==> src/rtl/gobang_pkg.sv <==
// Shared types and pattern weights for the gobang line scorer.
package gobang_pkg;

  typedef enum logic [1:0] {
    EMPTY  = 2'd0,
    OWN    = 2'd1,
    OPP    = 2'd2,
    BORDER = 2'd3
  } cell_t;

  typedef enum logic [1:0] {
    ST_IDLE  = 2'd0,
    ST_SCAN  = 2'd1,
    ST_FLUSH = 2'd2,
    ST_DONE  = 2'd3
  } state_t;

  localparam int WEIGHT_W = 32;
  localparam logic [WEIGHT_W-1:0] FIVE_WEIGHT = 32'd100000;

  // weight[0]=0, weight[c]=10^(c-1), weight[win_len]=100000; meant for constant arguments.
  function automatic logic [WEIGHT_W-1:0] weight_of(input int unsigned c, input int unsigned win_len);
    logic [WEIGHT_W-1:0] w;
    w = 32'd1;
    for (int unsigned i = 1; i < c; i++) begin
      w = w * 32'd10;
    end
    if (c == 0) begin
      w = '0;
    end else if (c >= win_len) begin
      w = FIVE_WEIGHT;
    end
    return w;
  endfunction

endpackage

==> src/rtl/gobang_window_eval.sv <==
// Combinational evaluation of one WIN_LEN-cell window: per-side weight and five flags.
module gobang_window_eval
  import gobang_pkg::*;
#(
  parameter int WIN_LEN = 5
) (
  input  logic [2*WIN_LEN-1:0] i_window,
  output logic [WEIGHT_W-1:0]  o_own_w,
  output logic [WEIGHT_W-1:0]  o_opp_w,
  output logic                 o_five_own,
  output logic                 o_five_opp
);

  localparam int CNT_W = $clog2(WIN_LEN + 1);

  cell_t               cells [WIN_LEN];
  logic [WEIGHT_W-1:0] wtab  [WIN_LEN+1];
  logic [CNT_W-1:0]    n_own;
  logic [CNT_W-1:0]    n_opp;
  logic                has_border;
  logic                blocked;

  genvar gi;
  generate
    for (gi = 0; gi < WIN_LEN; gi++) begin : g_cells
      assign cells[gi] = cell_t'(i_window[2*gi +: 2]);
    end
    for (gi = 0; gi <= WIN_LEN; gi++) begin : g_wtab
      assign wtab[gi] = weight_of(gi, WIN_LEN);
    end
  endgenerate

  always_comb begin
    n_own      = '0;
    n_opp      = '0;
    has_border = 1'b0;
    for (int i = 0; i < WIN_LEN; i++) begin
      if (cells[i] == OWN)    n_own = n_own + CNT_W'(1);
      if (cells[i] == OPP)    n_opp = n_opp + CNT_W'(1);
      if (cells[i] == BORDER) has_border = 1'b1;
    end
  end

  // A window that is cut by the border or shared by both sides can never become a five.
  assign blocked    = has_border || ((n_own != '0) && (n_opp != '0));
  assign o_own_w    = blocked ? '0 : wtab[n_own];
  assign o_opp_w    = blocked ? '0 : wtab[n_opp];
  assign o_five_own = !blocked && (n_own == CNT_W'(WIN_LEN));
  assign o_five_opp = !blocked && (n_opp == CNT_W'(WIN_LEN));

endmodule

==> src/rtl/gobang_line_scorer.sv <==
// Streams one board line, scores every WIN_LEN window per side and flags fives.
// Build option: GOBANG_SCORE_SAT_EN makes the score accumulators saturate instead of wrap.
module gobang_line_scorer
  import gobang_pkg::*;
#(
  parameter int BOARD_N = 15,
  parameter int WIN_LEN = 5,
  parameter int SCORE_W = 25
) (
  input  logic               i_clk,
  input  logic               i_rst_n,
  input  logic               i_start,
  input  logic               i_cell_valid,
  input  logic [1:0]         i_cell,
  input  logic               i_cell_last,
  output logic               o_cell_ready,
  output logic [SCORE_W-1:0] o_score_own,
  output logic [SCORE_W-1:0] o_score_opp,
  output logic               o_five_own,
  output logic               o_five_opp,
  output logic               o_busy,
  output logic               o_done
);

  localparam int CNT_W = $clog2(BOARD_N + 1);
  localparam int SUM_W = ((SCORE_W > WEIGHT_W) ? SCORE_W : WEIGHT_W) + 1;

  state_t               state_q, state_d;
  logic [CNT_W-1:0]     cnt_q, cnt_d;
  logic [2*WIN_LEN-1:0] window_q, window_d;
  logic                 xfer_q, xfer_d;
  logic                 eval_vld_q, eval_vld_d;
  logic [WEIGHT_W-1:0]  eval_own_q, eval_own_d;
  logic [WEIGHT_W-1:0]  eval_opp_q, eval_opp_d;
  logic                 eval_five_own_q, eval_five_own_d;
  logic                 eval_five_opp_q, eval_five_opp_d;
  logic [SCORE_W-1:0]   score_own_q, score_own_d;
  logic [SCORE_W-1:0]   score_opp_q, score_opp_d;
  logic                 five_own_q, five_own_d;
  logic                 five_opp_q, five_opp_d;

  logic                 xfer;
  logic [WEIGHT_W-1:0]  win_own_w;
  logic [WEIGHT_W-1:0]  win_opp_w;
  logic                 win_five_own;
  logic                 win_five_opp;

  gobang_window_eval #(
    .WIN_LEN(WIN_LEN)
  ) u_eval (
    .i_window  (window_q),
    .o_own_w   (win_own_w),
    .o_opp_w   (win_opp_w),
    .o_five_own(win_five_own),
    .o_five_opp(win_five_opp)
  );

  function automatic logic [SCORE_W-1:0] acc_add(input logic [SCORE_W-1:0] acc,
                                                 input logic [WEIGHT_W-1:0] w);
    logic [SUM_W-1:0]   sum;
    logic [SCORE_W-1:0] res;
    sum = SUM_W'(acc) + SUM_W'(w);
    res = sum[SCORE_W-1:0];
`ifdef GOBANG_SCORE_SAT_EN
    if (|sum[SUM_W-1:SCORE_W]) res = '1;
`endif
    return res;
  endfunction

  assign xfer = (state_q == ST_SCAN) && i_cell_valid;

  always_comb begin
    state_d         = state_q;
    cnt_d           = cnt_q;
    window_d        = window_q;
    xfer_d          = xfer;
    // The window only holds a full set of line cells once WIN_LEN cells have arrived.
    eval_vld_d      = xfer_q && (int'(cnt_q) >= WIN_LEN);
    eval_own_d      = win_own_w;
    eval_opp_d      = win_opp_w;
    eval_five_own_d = win_five_own;
    eval_five_opp_d = win_five_opp;
    score_own_d     = score_own_q;
    score_opp_d     = score_opp_q;
    five_own_d      = five_own_q;
    five_opp_d      = five_opp_q;

    if (eval_vld_q) begin
      score_own_d = acc_add(score_own_q, eval_own_q);
      score_opp_d = acc_add(score_opp_q, eval_opp_q);
      five_own_d  = five_own_q | eval_five_own_q;
      five_opp_d  = five_opp_q | eval_five_opp_q;
    end

    case (state_q)
      ST_IDLE: begin
        if (i_start) begin
          state_d     = ST_SCAN;
          cnt_d       = '0;
          window_d    = '0;
          score_own_d = '0;
          score_opp_d = '0;
          five_own_d  = 1'b0;
          five_opp_d  = 1'b0;
        end
      end
      ST_SCAN: begin
        if (xfer) begin
          window_d = {window_q[2*WIN_LEN-3:0], i_cell};
          cnt_d    = cnt_q + CNT_W'(1);
          if (i_cell_last || (cnt_q == CNT_W'(BOARD_N - 1))) state_d = ST_FLUSH;
        end
      end
      // Wait one cycle for the final window to be registered, then let it accumulate.
      ST_FLUSH: begin
        if (!xfer_q) state_d = ST_DONE;
      end
      ST_DONE: state_d = ST_IDLE;
      default: state_d = ST_IDLE;
    endcase
  end

  always_ff @(posedge i_clk or negedge i_rst_n) begin
    if (!i_rst_n) begin
      state_q         <= ST_IDLE;
      cnt_q           <= '0;
      window_q        <= '0;
      xfer_q          <= 1'b0;
      eval_vld_q      <= 1'b0;
      eval_own_q      <= '0;
      eval_opp_q      <= '0;
      eval_five_own_q <= 1'b0;
      eval_five_opp_q <= 1'b0;
      score_own_q     <= '0;
      score_opp_q     <= '0;
      five_own_q      <= 1'b0;
      five_opp_q      <= 1'b0;
    end else begin
      state_q         <= state_d;
      cnt_q           <= cnt_d;
      window_q        <= window_d;
      xfer_q          <= xfer_d;
      eval_vld_q      <= eval_vld_d;
      eval_own_q      <= eval_own_d;
      eval_opp_q      <= eval_opp_d;
      eval_five_own_q <= eval_five_own_d;
      eval_five_opp_q <= eval_five_opp_d;
      score_own_q     <= score_own_d;
      score_opp_q     <= score_opp_d;
      five_own_q      <= five_own_d;
      five_opp_q      <= five_opp_d;
    end
  end

  assign o_cell_ready = (state_q == ST_SCAN);
  assign o_busy       = (state_q == ST_SCAN) || (state_q == ST_FLUSH);
  assign o_done       = (state_q == ST_DONE);
  assign o_score_own  = score_own_q;
  assign o_score_opp  = score_opp_q;
  assign o_five_own   = five_own_q;
  assign o_five_opp   = five_opp_q;

endmodule

==> config.mk <==
export PLATFORM = asap7
export DESIGN_NAME = gobang_line_scorer
export DESIGN_NICKNAME = d
export VERILOG_FILES = /design/src/rtl/gobang_pkg.sv /design/src/rtl/gobang_window_eval.sv /design/src/rtl/gobang_line_scorer.sv
export SDC_FILE = /design/constraint.sdc
export NUM_CORES = 1
export LEC_CHECK = 0
export ABC_AREA = 1
export ABC_CLOCK_PERIOD_IN_PS = 790
export BUFFER_PORTS_ARGS = -buffer_cell BUFx2_ASAP7_75t_R
export CAP_MARGIN = 20
export CORE_MARGIN = 1.5
export CORE_UTILIZATION = 55
export CORNER = WC
export CTS_BUF_LIST = BUFx16f_ASAP7_75t_R
export DETAILED_ROUTE_END_ITERATION = 8
export PLACE_DENSITY = 0.76
export SYNTH_ARGS = -nofsm -noshare
export SYNTH_HDL_FRONTEND = slang
export SYNTH_SLANG_ARGS = --single-unit
==> constraint.sdc <==
# times in ps, capacitances in fF
create_clock -name i_clk -period 790 [get_ports i_clk]
set_input_delay 39.5 -clock i_clk [delete_from_list [all_inputs] [get_ports i_clk]]
set_output_delay 39.5 -clock i_clk [all_outputs]
set_load 0.5 [all_outputs]
# Yosys cells after proc, flatten, opt, wreduce, memory -nomap -nowiden
# Memory sizes are Yosys's and may differ from the RTL's.
# Index checks and enable logic that the tools add are counted.
[word_totals]
reg_bits = 122
mem_bits_ro = 512
inputBits = 7
output_inout_bits = 55
elab_cells = 117
memories = 2
[op_classes]
addsub = 11
magnitude_cmp = 3
eq_ne = 25
n_mux = 44
bitwise = 4
reduce_logical = 15
[mem_list]
columns = ["memory", "depth", "word_bits", "read_ports", "rd_ports_with_merged_regs", "wr", "line", "rtl"]
rows = [
  ["(name not given)", 8, 32, 1, 0, 0, "gobang_window_eval.sv:47", "assign o_opp_w = blocked ? '0 : wtab[n_opp];"],
  ["(name not given)", 8, 32, 1, 0, 0, "gobang_window_eval.sv:46", "assign o_own_w = blocked ? '0 : wtab[n_own];"],
]
[ops]
columns = ["operator", "count"]
rows = [
  ["2-to-1 mux 25 bit", 12],
  ["adder 25 bit", 2],
  ["equality test 2 bit, second input constant", 12],
  ["2-to-1 mux 3 bit", 8],
  ["2-to-1 mux 10 bit", 2],
  ["one-hot mux 10 bit (2 select lines)", 1],
  ["adder 3 x 1 -> 3 bit, second input constant", 6],
  ["2-to-1 mux 1 bit", 13],
  ["equality test 2 x 1 -> 1 bit, second input constant", 6],
  ["greater-or-equal comparator 4 bit, second input constant", 2],
  ["2-to-1 mux 2 bit", 4],
  ["2-to-1 mux 4 bit", 2],
  ["inverter 3 -> 4 bit", 2],
  ["one-hot mux 2 bit (4 select lines)", 1],
  ["one-hot mux 4 bit (2 select lines)", 1],
  ["equality test 3 bit, second input constant", 2],
  ["nonzero test 3 bit", 2],
  ["logical AND 1 bit", 5],
  ["adder 1 x 1 -> 2 bit, second input constant", 2],
  ["adder 4 x 1 -> 4 bit, second input constant", 1],
  ["equality test 4 bit, second input constant", 1],
  ["greater-or-equal comparator 4 x 3 -> 1 bit, second input constant", 1],
  ["!= test 2 x 1 -> 1 bit, second input constant", 2],
  ["!= test 2 bit, second input constant", 2],
  ["7 further kinds", 10],
]

# Depth between registers and ports, before layout
# Gate-level depths: netlist (run 1).
[depth]
word_depth = 15
ltp_mapped = 12
ltp_nobuf = 12

# Modules after synthesis
# From an unflattened synthesis (run 1), not the netlist that was laid out.
[unflattened]
hier_cells = 1063
area_unflattened_um2 = 138.233
[modules_own_cells]
columns = ["mod", "instances", "cells_each", "area_each_um2"]
rows = [
  ["gobang_line_scorer", 1, 943, 126.409],
  ["gobang_window_eval", 1, 120, 11.824],
]

# Worst setup path before layout (run 1)
# Ideal clock, no wire load.
[synth_path]
kind = "register to register"
start = "register window_q[0]"
end = "register eval_five_opp_q"
setup_ps = 14.2
t_arrival_ps = 568.5
setup_slack_ps = 207.3
path_stages_with_launch = 11
path_buffers = 0
period_less_slack_ps = 582.7
cell_sequence = "DFFASRHQNx1 INVx2 AND4x2 NOR2x1 XOR2x2 FAx1 NOR2x1 OAI21x1 NOR2x1 INVx1 NOR2x1"
[synth_via]
elab_chain_cells = 15
elab_cells_between_ends = 33
cone_classes = "add/sub (8); eq/ne (4); mux (15); reduce/logical (6)"
[synth_lines]
columns = ["element", "line", "rtl"]
rows = [
  ["start, declared", "gobang_line_scorer.sv:30", "logic [2*WIN_LEN-1:0] window_q, window_d;"],
  ["start signal, assigned", "gobang_line_scorer.sv:141", "window_q <= window_d;"],
  ["equality test 2 x 1 -> 1 bit / equality test 2 bit (equally long branches)", "gobang_window_eval.sv:38, gobang_window_eval.sv:39", ""],
  ["2-to-1 mux 1 bit, on equally long branches", "gobang_window_eval.sv:38, gobang_window_eval.sv:39", ""],
  ["adder 1 x 1 -> 2 bit, on equally long branches", "gobang_window_eval.sv:38, gobang_window_eval.sv:39", ""],
  ["2-to-1 mux 3 bit, on equally long branches", "gobang_window_eval.sv:38, gobang_window_eval.sv:39", ""],
  ["adder 3 x 1 -> 3 bit, on equally long branches", "gobang_window_eval.sv:38, gobang_window_eval.sv:39", ""],
  ["2-to-1 mux 3 bit, on equally long branches", "gobang_window_eval.sv:38, gobang_window_eval.sv:39", ""],
  ["adder 3 x 1 -> 3 bit, on equally long branches", "gobang_window_eval.sv:38, gobang_window_eval.sv:39", ""],
  ["2-to-1 mux 3 bit, on equally long branches", "gobang_window_eval.sv:38, gobang_window_eval.sv:39", ""],
  ["adder 3 x 1 -> 3 bit, on equally long branches", "gobang_window_eval.sv:38, gobang_window_eval.sv:39", ""],
  ["2-to-1 mux 3 bit, on equally long branches", "gobang_window_eval.sv:38, gobang_window_eval.sv:39", ""],
  ["nonzero test 3 bit", "gobang_window_eval.sv:45", "assign blocked = has_border || ((n_own != '0) && (n_opp != '0));"],
  ["logical AND 1 bit", "gobang_window_eval.sv:45", ""],
  ["logical OR 1 bit", "gobang_window_eval.sv:45", ""],
  ["zero test 1 bit", "gobang_window_eval.sv:49", "assign o_five_opp = !blocked && (n_opp == CNT_W'(WIN_LEN));"],
  ["logical AND 1 bit *", "gobang_window_eval.sv:49", ""],
  ["via eval_five_opp_d", "gobang_line_scorer.sv:36", "logic eval_five_opp_q, eval_five_opp_d;"],
  ["end signal, assigned", "gobang_line_scorer.sv:147", "eval_five_opp_q <= eval_five_opp_d;"],
  ["end, declared", "gobang_line_scorer.sv:36", ""],
]
# Mark *: on every way through the listed nets, which the timed path passes. The rest lies on a longest branch.
# A chain may end at the register's enable or synchronous reset.

# Final worst setup path (run 1)
[layout_path]
start = "register window_q[0]"
end = "register eval_opp_q[0]"
[layout_via]
elab_chain_cells = 15
elab_cells_between_ends = 35
cone_classes = "add/sub (8); eq/ne (3); mux (18); bitwise (1); reduce/logical (4); memory (1)"
[layout_lines]
columns = ["element", "line", "rtl"]
rows = [
  ["equality test 2 bit", "gobang_window_eval.sv:39", "if (cells[i] == OPP) n_opp = n_opp + CNT_W'(1);"],
  ["2-to-1 mux 1 bit", "gobang_window_eval.sv:39", ""],
  ["adder 1 x 1 -> 2 bit", "gobang_window_eval.sv:39", ""],
  ["2-to-1 mux 3 bit", "gobang_window_eval.sv:39", ""],
  ["adder 3 x 1 -> 3 bit", "gobang_window_eval.sv:39", ""],
  ["2-to-1 mux 3 bit", "gobang_window_eval.sv:39", ""],
  ["adder 3 x 1 -> 3 bit", "gobang_window_eval.sv:39", ""],
  ["2-to-1 mux 3 bit", "gobang_window_eval.sv:39", ""],
  ["adder 3 x 1 -> 3 bit", "gobang_window_eval.sv:39", ""],
  ["2-to-1 mux 3 bit", "gobang_window_eval.sv:39", ""],
  ["inverter 3 -> 4 bit (not written as such)", "gobang_window_eval.sv:47", ""],
  ["memory read (8 x 32 bit)", "-", ""],
  ["2-to-1 mux 25 bit (not written as such) (2 in series)", "gobang_window_eval.sv:47", ""],
  ["2-to-1 mux 25 bit *", "gobang_window_eval.sv:47", ""],
  ["via eval_opp_d[0]", "gobang_line_scorer.sv:34", "logic [WEIGHT_W-1:0] eval_opp_q, eval_opp_d;"],
  ["end signal, assigned", "gobang_line_scorer.sv:145", "eval_opp_q <= eval_opp_d;"],
  ["end, declared", "gobang_line_scorer.sv:34", ""],
]
# Mark *: on every way through the listed nets, which the timed path passes. The rest lies on a longest branch. The select of a mux whose other input is x is not followed.

==> results.ini, run 1 <==
[setup_path]
cp_max_fo = 6
critPathKind = flop to flop
cp.required_ps = 844
crit_path_end_kind = flop
worstSetupStartpointType = flop
rrSetupSlack_ps = 157
arrival_ps = 687

[timing]
clock_skew_ps = 4.85
setup_violations = 0
finalMaxSlewViolations = 0
max_freq_mhz = 1580
rsz0062_at_grt = false
slew_headroom_pct = 29.5
min_period_over_period_pct = 80.1
worst_slew_pin_slew_ps = 225
setup_tns_ps = 0
hold_viol = 0
fin_crit_ps = 633

[power]
p_per_area_mw_per_mm2 = 4090
p_leak_nw = 1210
peakVddDrop_mv = 1.50

[synthesis]
synthCells = 696
synth_area_leaders = DFFASRHQNx1, NOR2x1, INVx1
ys_ff_latch = 88
synthFlopType = DFFASRHQNx1
seq_area_frac_synth_pct = 37.6
synth_area_per_cell_sq_um = 0.128
yosys_warnings = 1
yosysTopAreaCellShare_pct = 37.6
synth_area_sq_um = 88.8
yosys-top-cells-count = INVx1, DFFASRHQNx1, NOR2x1
synth_top_area_cell = DFFASRHQNx1
synth.most_common_cell = INVx1
async_flop_share_pct = 100
yosysUniqueCellTypes = 37

[floorplanning]
die_y_microns = 15.7
io_pins = 62
core.rowCount = 46
start_util_pct = 56.4
coreArea_sq_um = 158
dieWidth_microns = 15.7
die-area_sq_um = 247

[drt]
drcViolationCount = 0
ant_nets = 0
routed_via_density = 6.49
wl_microns = 1610
avgRoutedWirePerCell_microns = 1.72
drt_first_pass_iters = 3
initialDrtViolationCount = 143
via_count = 6072

[clock_tree]
clk_latency_ps = 67
cts_resized = 0
path_clk_slew_ps = 17
cts_setup_buffers = 0
clockBufferDepth = 2
cts_tree = built
cts_buffers = 9
cts-root-buf = BUFx16f
cts.sinks = 88
cts_max_level = 3
hold_buffers = 0

[final_layout]
diodes = 0
final_util_pct = 64.7
num-nets-final = 849
drive_gt1_share_pct = 27.0
area_growth_pct = 14.8

[global_routing]
grt_pass1_wl_microns = 2710
gr-total-overflow = 0
grt_start_max_net_pins = 65
grtUsageTotal_pct = 8.32
grt_pass1_vias = 5773

[flow_run]
drv_cap = 0

[placed_design]
place.gp.congestion = 0.564
portBuffers = 61
dp_hpwl_microns = 1270

[run_status]
outcome = finished clean

[worst_hold_path]
hp-class = input pin to flop

[stage by stage]
stage          setup slack (ps)  total power [mW]  cells  hold slack, ps  cell area (sq um)
4_1_cts                     162             0.419    935            11.6                102
5_1_grt                     131             0.435    935            10.3                102
3_5_place_dp                165             0.310    919            85.2               98.5
3_3_place_gp                182             0.307    919            84.7               98.5
2_1_floorplan               207             0.278    783            11.3               92.6
6_report                    157             0.417    935            14.0                102
[final timing paths]
| check | start | end | cells past startpoint |
|---|---|---|---|
| hold reg to reg | o_score_own[21] | o_score_own[21] | 1 |
| setup / recovery | window_q[0] | eval_opp_q[0] | 10 |
| hold / removal | i_cell_valid | xfer_q | 2 |
| max in group asynchronous | i_rst_n | eval_own_q[2] | 2 |
| min in group asynchronous | i_rst_n | o_score_own[20] | 1 |
| setup reg to reg | window_q[0] | eval_opp_q[0] | 10 |
[registers in the layout, summed over array words and instances, names as in the netlist, 2 cells and up]
| name | cells |
|---|---|
| eval_opp_q | 8 |
| cnt_q | 4 |
| o_score_own | 25 |
| state_q | 2 |
| eval_own_q | 8 |
| o_score_opp | 25 |
| window_q | 10 |
[placed cells by master (no fill, tap or decap), types with 2 or more instances in the layout]
| cell type | instances |
|---|---|
| AND3x1 | 31 |
| OR3x1 | 6 |
| AO21x1 | 44 |
| DFFASRHQNx1 | 88 |
| NAND2x1 | 55 |
| INVx4 | 3 |
| AOI21x1 | 44 |
| MAJx2 | 3 |
| BUFx3 | 2 |
| OAI21x1 | 37 |
| AND2x2 | 35 |
| AO22x1 | 2 |
| NAND2x2 | 5 |
| TIEHIx1 | 88 |
| NOR2x1 | 69 |
| XNOR2x2 | 10 |
| NAND3x1 | 6 |
| XOR2x2 | 29 |
| AOI22x1 | 2 |
| INVx2 | 9 |
| NOR2x2 | 4 |
| OA211x2 | 5 |
| OR2x2 | 4 |
| AND4x1 | 3 |
| INVx1 | 127 |
| NOR3x1 | 4 |
| FAx1 | 4 |
| OA21x2 | 41 |
| BUFx16f | 9 |
| INVx3 | 2 |
| BUFx2 | 63 |
[cells by family (layout without fill, tap and decap cells)]
kind of cell    count (synthesis)  after routing  synth area share, %
xor+xnor                       39             39                 7.04
other cells                     1             88               0.0492
buf+inv                       157            217                 8.67
fa+ha+maj                       7              7                 1.36
flops                          88             88                 37.6
simple gates                  227            227                 24.0
compound gates                177            177                 21.3
[cell type report]
type,instances,area (sq um)
Fill cell,841,55.6
Multi-Input combinational cell,450,47.7
Sequential cell,88,33.4
Inverter,135,6.04
Timing Repair Buffer,66,4.87
Tie cell,88,3.85
Clock buffer,9,2.89
Tap cell,92,2.68
Clock inverter,7,0.569
[layer usage]
metal	GRT usage (%)	vias to the layer above	wire [microns]
M1	-	2376	-
M2	18.4	3379	613
M3	17.8	278	835
M4	1.93	39	126
M5	2.15	0	36
M6	0	0	0
M7	0	-	0
[worst max-delay path, stage by stage, from the launching register on]
cell,delay (ps)
DFFASRHQNx1,117
INVx2,34
AND4x2,66
NOR2x1,21
XOR2x2,54
FAx1,102
NOR2x1,45
OAI21x1,73
NOR2x1,50
INVx1,34
NOR2x1,22
[where the power goes]
part / leakage, nW / switching [mW] / internal, mW
Sequential: 163 / 0.0243 / 0.0994
Combinational: 971 / 0.0967 / 0.0877
Clock: 72.5 / 0.0437 / 0.0642
Power figures use the tool's default switching activity.
==> run 2: changes to the inputs <==
--- a/config.mk
+++ b/config.mk
@@ -6,7 +6,7 @@
 export NUM_CORES = 1
 export LEC_CHECK = 0
 export ABC_AREA = 1
-export ABC_CLOCK_PERIOD_IN_PS = 790
+export ABC_CLOCK_PERIOD_IN_PS = 660
 export BUFFER_PORTS_ARGS = -buffer_cell BUFx2_ASAP7_75t_R
 export CAP_MARGIN = 20
 export CORE_MARGIN = 1.5
==> constraint.sdc (replaced) <==
# times in ps, capacitances in fF
create_clock -name i_clk -period 660 [get_ports i_clk]
set_input_delay 33 -clock i_clk [delete_from_list [all_inputs] [get_ports i_clk]]
set_output_delay 33 -clock i_clk [all_outputs]
set_load 0.5 [all_outputs]
==> run 2 against run 1 <==
Sequential share of layout area fell by 0.070 points; highest routed layer unchanged; global-route usage shrank 0.12 points; core utilization up 0.14 points; count of clock-buffer cells in the layout stayed put; final cell count rose by 0.11%; fmax increased by 6.2%; largest cell class unchanged; first-iteration DRC count up 7.7%; total power rose by 19%.
==> results.ini, run 2 (synthesis gave the netlist of run 1 again) <==
[run_status]
outcome = finished clean

[timing]
fin_crit_ps = 596  ; -37.1 ps
slew_headroom_pct = 22.4  ; -7.1 points
worst_slew_pin_slew_ps = 248  ; +22.7 ps
setup_tns_ps = 0  ; unchanged
rsz0062_at_grt = false
fin_ws_ps = 64.1  ; -92.9 ps
setup_violations = 0  ; unchanged
hold_viol = 0  ; unchanged
clock_skew_ps = 5.93  ; +1.07 ps
max_freq_mhz = 1680  ; +6.2%
min_period_over_period_pct = 90.3  ; +10 points
finalMaxSlewViolations = 0  ; unchanged
hold_ws_ps = 8.29  ; -5.66 ps

[setup_path]
cp_max_fo = 6  ; unchanged
worstSetupStartpointType = flop
worstReg2RegEnd = eval_five_opp_q
critPathKind = flop to flop
r2r-start = window_q[0]
crit_path_end_kind = flop
cpMaxStageDelayCell = DFFASRHQNx1
rrSetupSlack_ps = 64  ; -93 ps
arrival_ps = 650  ; -38 ps
critical-path-max-stage-delay_ps = 116  ; -2 ps
r2r.worst_path.cells = 10  ; unchanged
cp.required_ps = 714  ; -131 ps
cp_common_cell = NOR2x1
crit_chain = INVx2 > AND4x2 > NOR2x1 > XOR2x2 > FAx1 > NOR2x1 > OAI21x1 > NOR2x1 > INVx1 > NOR2x1

[final_layout]
area_growth_pct = 15.1
drive_gt1_share_pct = 27.0  ; -0.032 points
num-nets-final = 851  ; +0.24%
diodes = 0  ; unchanged
final_common_cell = INVx1
final_cell_mix = INVx1, DFFASRHQNx1, TIEHIx1, NOR2x1, BUFx2

[clock_tree]
cts.sinks = 88  ; unchanged
cts_setup_buffers = 0  ; unchanged
cts_buffers = 9  ; unchanged
path_clk_slew_ps = 16  ; about the same
hold_buffers = 0  ; unchanged
cts-root-buf = BUFx16f
cts_resized = 0  ; unchanged
cts_tree = built
clk_latency_ps = 67  ; about the same
cts_max_level = 3  ; unchanged
clockBufferDepth = 2  ; unchanged

[drt]
avgRoutedWirePerCell_microns = 1.73  ; +0.45%
routed_via_density = 6.54  ; +0.75%
wl_microns = 1620  ; +0.56%
drt_first_pass_iters = 4  ; +1
via_count = 6124  ; +0.86%
drcViolationCount = 0  ; unchanged
initialDrtViolationCount = 154  ; +7.7%
ant_nets = 0  ; unchanged

[global_routing]
grtUsagem3_pct = 17.7  ; -0.061 points
grt_pass1_wl_microns = 2690  ; -0.81%
grt_pass1_vias = 5761  ; -0.21%
grtUsageTotal_pct = 8.20  ; -0.12 points
use_m4_pct = 1.76  ; -0.18 points
busiest_layer = M2
grt_start_max_net_pins = 59  ; -9.2%
gr-total-overflow = 0  ; unchanged
use_m2_pct = 18.3  ; -0.092 points

[power]
p_per_area_mw_per_mm2 = 4880  ; +19%
seqPwrFrac_pct = 29.8  ; about the same
p_leak_nw = 1210  ; about the same
combPwrFrac_pct = 44.9  ; +0.5 points
peakVddDrop_mv = 1.78  ; +18%
p_switching_uw = 195  ; +19%
pwr-share-clk_pct = 25.3  ; -0.6 points
switching_share_pct = 39.1  ; -0.33 points
design_power_total_uw = 498  ; +19%
intPower_uw = 302  ; +20%

[placed_design]
dp_hpwl_microns = 1260  ; -0.45%
dp_slack_ps = 68.5  ; -96.5 ps
portBuffers = 61  ; unchanged
place.gp.congestion = 0.572  ; +1.4%

[floorplanning]
die_y_microns = 15.7  ; unchanged
start_util_pct = 56.4  ; unchanged
io_pins = 62  ; unchanged
coreArea_sq_um = 158  ; unchanged
core.rowCount = 46  ; unchanged
die-area_sq_um = 247  ; unchanged
dieWidth_microns = 15.7  ; unchanged

[worst_hold_path]
hp-class = input pin to flop
worstHoldStart = i_cell_valid
min_to = xfer_q
holdPathStages = 2  ; unchanged

[flow_run]
drv_cap = 0  ; unchanged

## run 2: cell count changes in the layout (fill, tap and decap cells not counted), sizes merged
cell / before / now
CKINVDC: 0 / 1
INV: 142 / 140
BUF: 75 / 77
## run 2: per-stage QoR
stage / instances / utilization, % / cell area, sq um
after global placement: 921 / 62.6 / 98.7
after global routing: 936 / 64.8 / 102
after CTS: 936 / 64.8 / 102
final: 936 / 64.8 / 102
after detailed placement: 921 / 62.6 / 98.7
after floorplan: 783 / - / 92.6
## run 2: worst max-delay path: cells and delay by family, from the launching register on
family                   cells  cell delay [ps]
AND/OR/NAND/NOR              5              195
flip-flops                   1              116
adder cells (fa/ha/maj)      1               80
AO/OA/AOI/OAI                1               69
buffers and inverters        2               67
XOR/XNOR                     1               55
## run 2: routing by layer
layer / wire length, microns / vias up
M1: - / 2379
M2: 620 / 3439
M3: 854 / 267
M4: 116 / 39
M5: 29 / 0
M6: 0 / 0
M7: 0 / -
## run 2: worst max path at each step
| stage | start | end | slack, ps | cells after the start |
|---|---|---|---|---|
| after floorplan | window_q[0] | eval_five_opp_q | 77 | 10 |
| after global placement | window_q[0] | eval_five_opp_q | 77 | 10 |
| after detailed placement | window_q[0] | eval_opp_q[0] | 69 | 10 |
| after CTS | window_q[0] | eval_opp_q[0] | 64 | 10 |
| after global routing | window_q[0] | eval_five_opp_q | 39 | 10 |
| final | window_q[0] | eval_five_opp_q | 64 | 10 |
## run 2: layout make-up
| cell class | count | area (sq um) |
|---|---|---|
| clock inverters | 6 | 0.642 |
| tie cells | 88 | 3.85 |
| multi-input cells | 450 | 47.7 |
| repair buffers | 68 | 5.02 |
| inverters | 135 | 6.04 |
| flip-flops and latches | 88 | 33.4 |
| clock buffers | 9 | 2.89 |
| well taps | 92 | 2.68 |
| fillers | 844 | 55.4 |
## run 2: power groups by stage
stage	Sequential, mW	Combinational, mW	Clock (mW)
5_1_grt	0.151	0.236	0.132
3_5_place_dp	0.150	0.224	0
3_3_place_gp	0.149	0.222	0
6_report	0.149	0.224	0.126
2_1_floorplan	0.146	0.187	0
4_1_cts	0.149	0.225	0.127
==> run 3: changes to the inputs <==
--- a/config.mk
+++ b/config.mk
@@ -5,16 +5,15 @@
 export SDC_FILE = /design/constraint.sdc
 export NUM_CORES = 1
 export LEC_CHECK = 0
-export ABC_AREA = 1
 export ABC_CLOCK_PERIOD_IN_PS = 660
 export BUFFER_PORTS_ARGS = -buffer_cell BUFx2_ASAP7_75t_R
 export CAP_MARGIN = 20
 export CORE_MARGIN = 1.5
-export CORE_UTILIZATION = 55
+export CORE_UTILIZATION = 60
 export CORNER = WC
 export CTS_BUF_LIST = BUFx16f_ASAP7_75t_R
 export DETAILED_ROUTE_END_ITERATION = 8
-export PLACE_DENSITY = 0.76
+export PLACE_DENSITY = 0.82
 export SYNTH_ARGS = -nofsm -noshare
 export SYNTH_HDL_FRONTEND = slang
 export SYNTH_SLANG_ARGS = --single-unit
==> run 3 against run 2 <==
Synthesized cell count fell by 4.0%; sequential share of layout area barely moved; die area fell by 4.9%; final area barely moved; combinational power fell by 59%; hold slack improved by 3.5 ps; sequential power fell by 34%; non-clock buffer count rose by 2; core utilization rose by 3.8 points; largest cell class unchanged; largest power group is now clock; count of clock-buffer cells in the layout did not move; clock skew fell by 1.0 ps.
==> results.ini, run 3 <==
[setup_path]
rrSetupSlack_ps = 28  ; -36 ps
r2r.worst_path.cells = 9  ; -1
cp-endpoint = eval_opp_q[3]
cp_max_fo = 18  ; +12
cp.required_ps = 692  ; -22 ps
r2r-start = window_q[5]
critical-path-max-stage-delay_ps = 117  ; about the same
critPathKind = flop to flop
arrival_ps = 664  ; +15 ps
crit_path_end_kind = flop
setup.worst_path.start = window_q[5]
crit_chain = INVx1 > AND2x2 > XOR2x2 > XNOR2x2 > FAx1 > OR3x1 > OAI21x1 > AND3x2 > OA211x2
cpMaxStageDelayCell = FAx1
worstSetupStartpointType = flop
worstReg2RegEnd = eval_opp_q[3]

[final_layout]
area_growth_pct = 12.2
final_cell_mix = DFFASRHQNx1, TIEHIx1, INVx1, BUFx2, AND3x1
ff_latch_area_sq_um = 33.4  ; unchanged
drive_gt1_share_pct = 33.7  ; +6.7 points
fill_cells = 768  ; -9.0%
final_util_pct = 68.6  ; +3.8 points
diodes = 0  ; unchanged
num-nets-final = 804  ; -5.5%
multi_input_area_sq_um = 50.2  ; +5.2%

[synthesis]
synth_comb_area_leader = simple AND/OR/NAND/NOR gates
synthCells = 668  ; -4.0%
seq_area_frac_synth_pct = 36.6  ; -0.91 points
async_flop_share_pct = 100  ; unchanged
synthFlopType = DFFASRHQNx1
synth_area_sq_um = 91.0  ; +2.5%
yosys_warnings = 1  ; unchanged
yosys-top-cells-count = DFFASRHQNx1, INVx1, AND3x1
synth_area_per_cell_sq_um = 0.136  ; +6.8%
synth-xor-area-share_pct = 8.26  ; +1.2 points
ys_ff_latch = 88  ; unchanged
synth_compound_area_share_pct = 19.8  ; -1.5 points
yosysUniqueCellTypes = 47  ; +27%
synth-simple-area-share_pct = 24.5  ; +0.47 points
synth.most_common_cell = DFFASRHQNx1
synth_area_leaders = DFFASRHQNx1, AND3x1, OAI21x1
yosysTopAreaCellShare_pct = 36.6  ; -0.91 points
synth_fa_ha_area_share_pct = 2.63  ; +1.3 points
synth_top_area_cell = DFFASRHQNx1

[drt]
drt_first_pass_iters = 4  ; unchanged
ant_nets = 0  ; unchanged
avgRoutedWirePerCell_microns = 1.86  ; +7.2%
via_count = 6363  ; +3.9%
routed_via_density = 7.17  ; +9.5%
drcViolationCount = 0  ; unchanged
wl_microns = 1650  ; +1.7%
initialDrtViolationCount = 137  ; -11%

[timing]
fin_crit_ps = 632  ; +36.4 ps
min_period_over_period_pct = 95.8  ; +5.5 points
finalMaxSlewViolations = 0  ; unchanged
max_freq_mhz = 1580  ; -5.8%
worst_slew_pin_slew_ps = 264  ; +15.6 ps
hold_viol = 0  ; unchanged
rsz0062_at_grt = false
setup_violations = 0  ; unchanged
clock_skew_ps = 4.89  ; -1.04 ps
slew_headroom_pct = 17.6  ; -4.9 points
setup_tns_ps = 0  ; unchanged
fin_ws_ps = 27.7  ; -36.4 ps

[global_routing]
grt_pass1_vias = 5894  ; +2.3%
grt_pass1_wl_microns = 2710  ; +0.78%
grtUsageTotal_pct = 8.71  ; +0.51 points
gr-total-overflow = 0  ; unchanged
grt_start_max_net_pins = 62  ; +5.1%

[floorplanning]
dieWidth_microns = 15.3  ; -2.5%
die-area_sq_um = 235  ; -4.9%
io_pins = 62  ; unchanged
die_y_microns = 15.3  ; -2.5%
coreArea_sq_um = 149  ; -5.5%
start_util_pct = 61.1  ; +4.8 points
core.rowCount = 45  ; -2.2%

[power]
p_leak_nw = 1230  ; +1.7%
p_per_area_mw_per_mm2 = 3100  ; -36%
design_power_total_uw = 316  ; -37%
peakVddDrop_mv = 1.48  ; -17%

[clock_tree]
cts.sinks = 88  ; unchanged
clockBufferDepth = 2  ; unchanged
cts-root-buf = BUFx16f
cts_setup_buffers = 0  ; unchanged
clk_latency_ps = 67  ; about the same
cts_tree = built
cts_resized = 0  ; unchanged
cts_buffers = 9  ; unchanged
hold_buffers = 0  ; unchanged
cts_max_level = 3  ; unchanged
path_clk_slew_ps = 16  ; about the same

[flow_run]
drv_cap = 0  ; unchanged

[run_status]
outcome = finished clean

[worst_hold_path]
hp-class = input pin to flop

[placed_design]
dp_slack_ps = 35.9  ; -32.6 ps
portBuffers = 61  ; unchanged
dp_hpwl_microns = 1230  ; -2.6%
place.gp.congestion = 0.542  ; -5.1%

run 3: how the worst min path moves through the flow:
stage | startpoint | endpoint | slack (ps) | depth (start not counted)
floorplan | i_rst_n | cnt_q[0] | 5 | 0
global placement | xfer_q | eval_vld_q | 80 | 1
finish | i_cell_last | state_q[0] | 12 | 3
detailed placement | xfer_q | eval_vld_q | 81 | 1
global route | i_cell_last | state_q[0] | 11 | 3
CTS | i_cell_last | state_q[0] | 10 | 3
run 3: cell type report:
cell class,instances,share of cell area (%)
Sequential cell,88,32.7
Timing Repair Buffer,70,5.12
Tap cell,90,2.57
Clock buffer,9,2.83
Multi-Input combinational cell,456,49.2
Clock inverter,7,0.485
Inverter,80,3.43
Tie cell,88,3.77
run 3: cells by family (layout without fill, tap and decap cells):
kind of cell	count (synthesis)	after routing
flip-flops	88	88
buffers and inverters	123	166
AO/OA/AOI/OAI	152	152
AND/OR/NAND/NOR	242	242
adder cells (fa/ha/maj)	16	16
other	1	88
XOR/XNOR	46	46
run 3: routing by layer:
layer	track usage [%]	wire [microns]	share of wire, %
M5	2.17	33	2.0
M4	2.06	139	8.4
M6	0	0	0
M2	18.3	580	35
M3	19.5	895	54
M7	0	0	0
run 3: stage by stage:
stage                     area, sq um  std cells  hold slack, ps
final                             102        888            11.8
after global routing              102        888            10.9
after CTS                         102        888            10.1
after detailed placement         98.8        872            81.0
after global placement           98.8        872            80.2
after floorplan                  94.9        755            4.75
run 3: worst max-delay path: cells and delay by family (launching register included):
family	cells	cell delay [ps]
fa+ha+maj	1	117
simple gates	3	183
xor+xnor	2	106
compound gates	2	70
flops	1	93
buf+inv	1	29
run 3: report_power, final:
part           total, mW  switching (mW)  internal, mW  leakage (nW)
sequential        0.0976          0.0116        0.0858           160
clock              0.127          0.0511        0.0762          70.7
combinational     0.0915          0.0539        0.0366           996
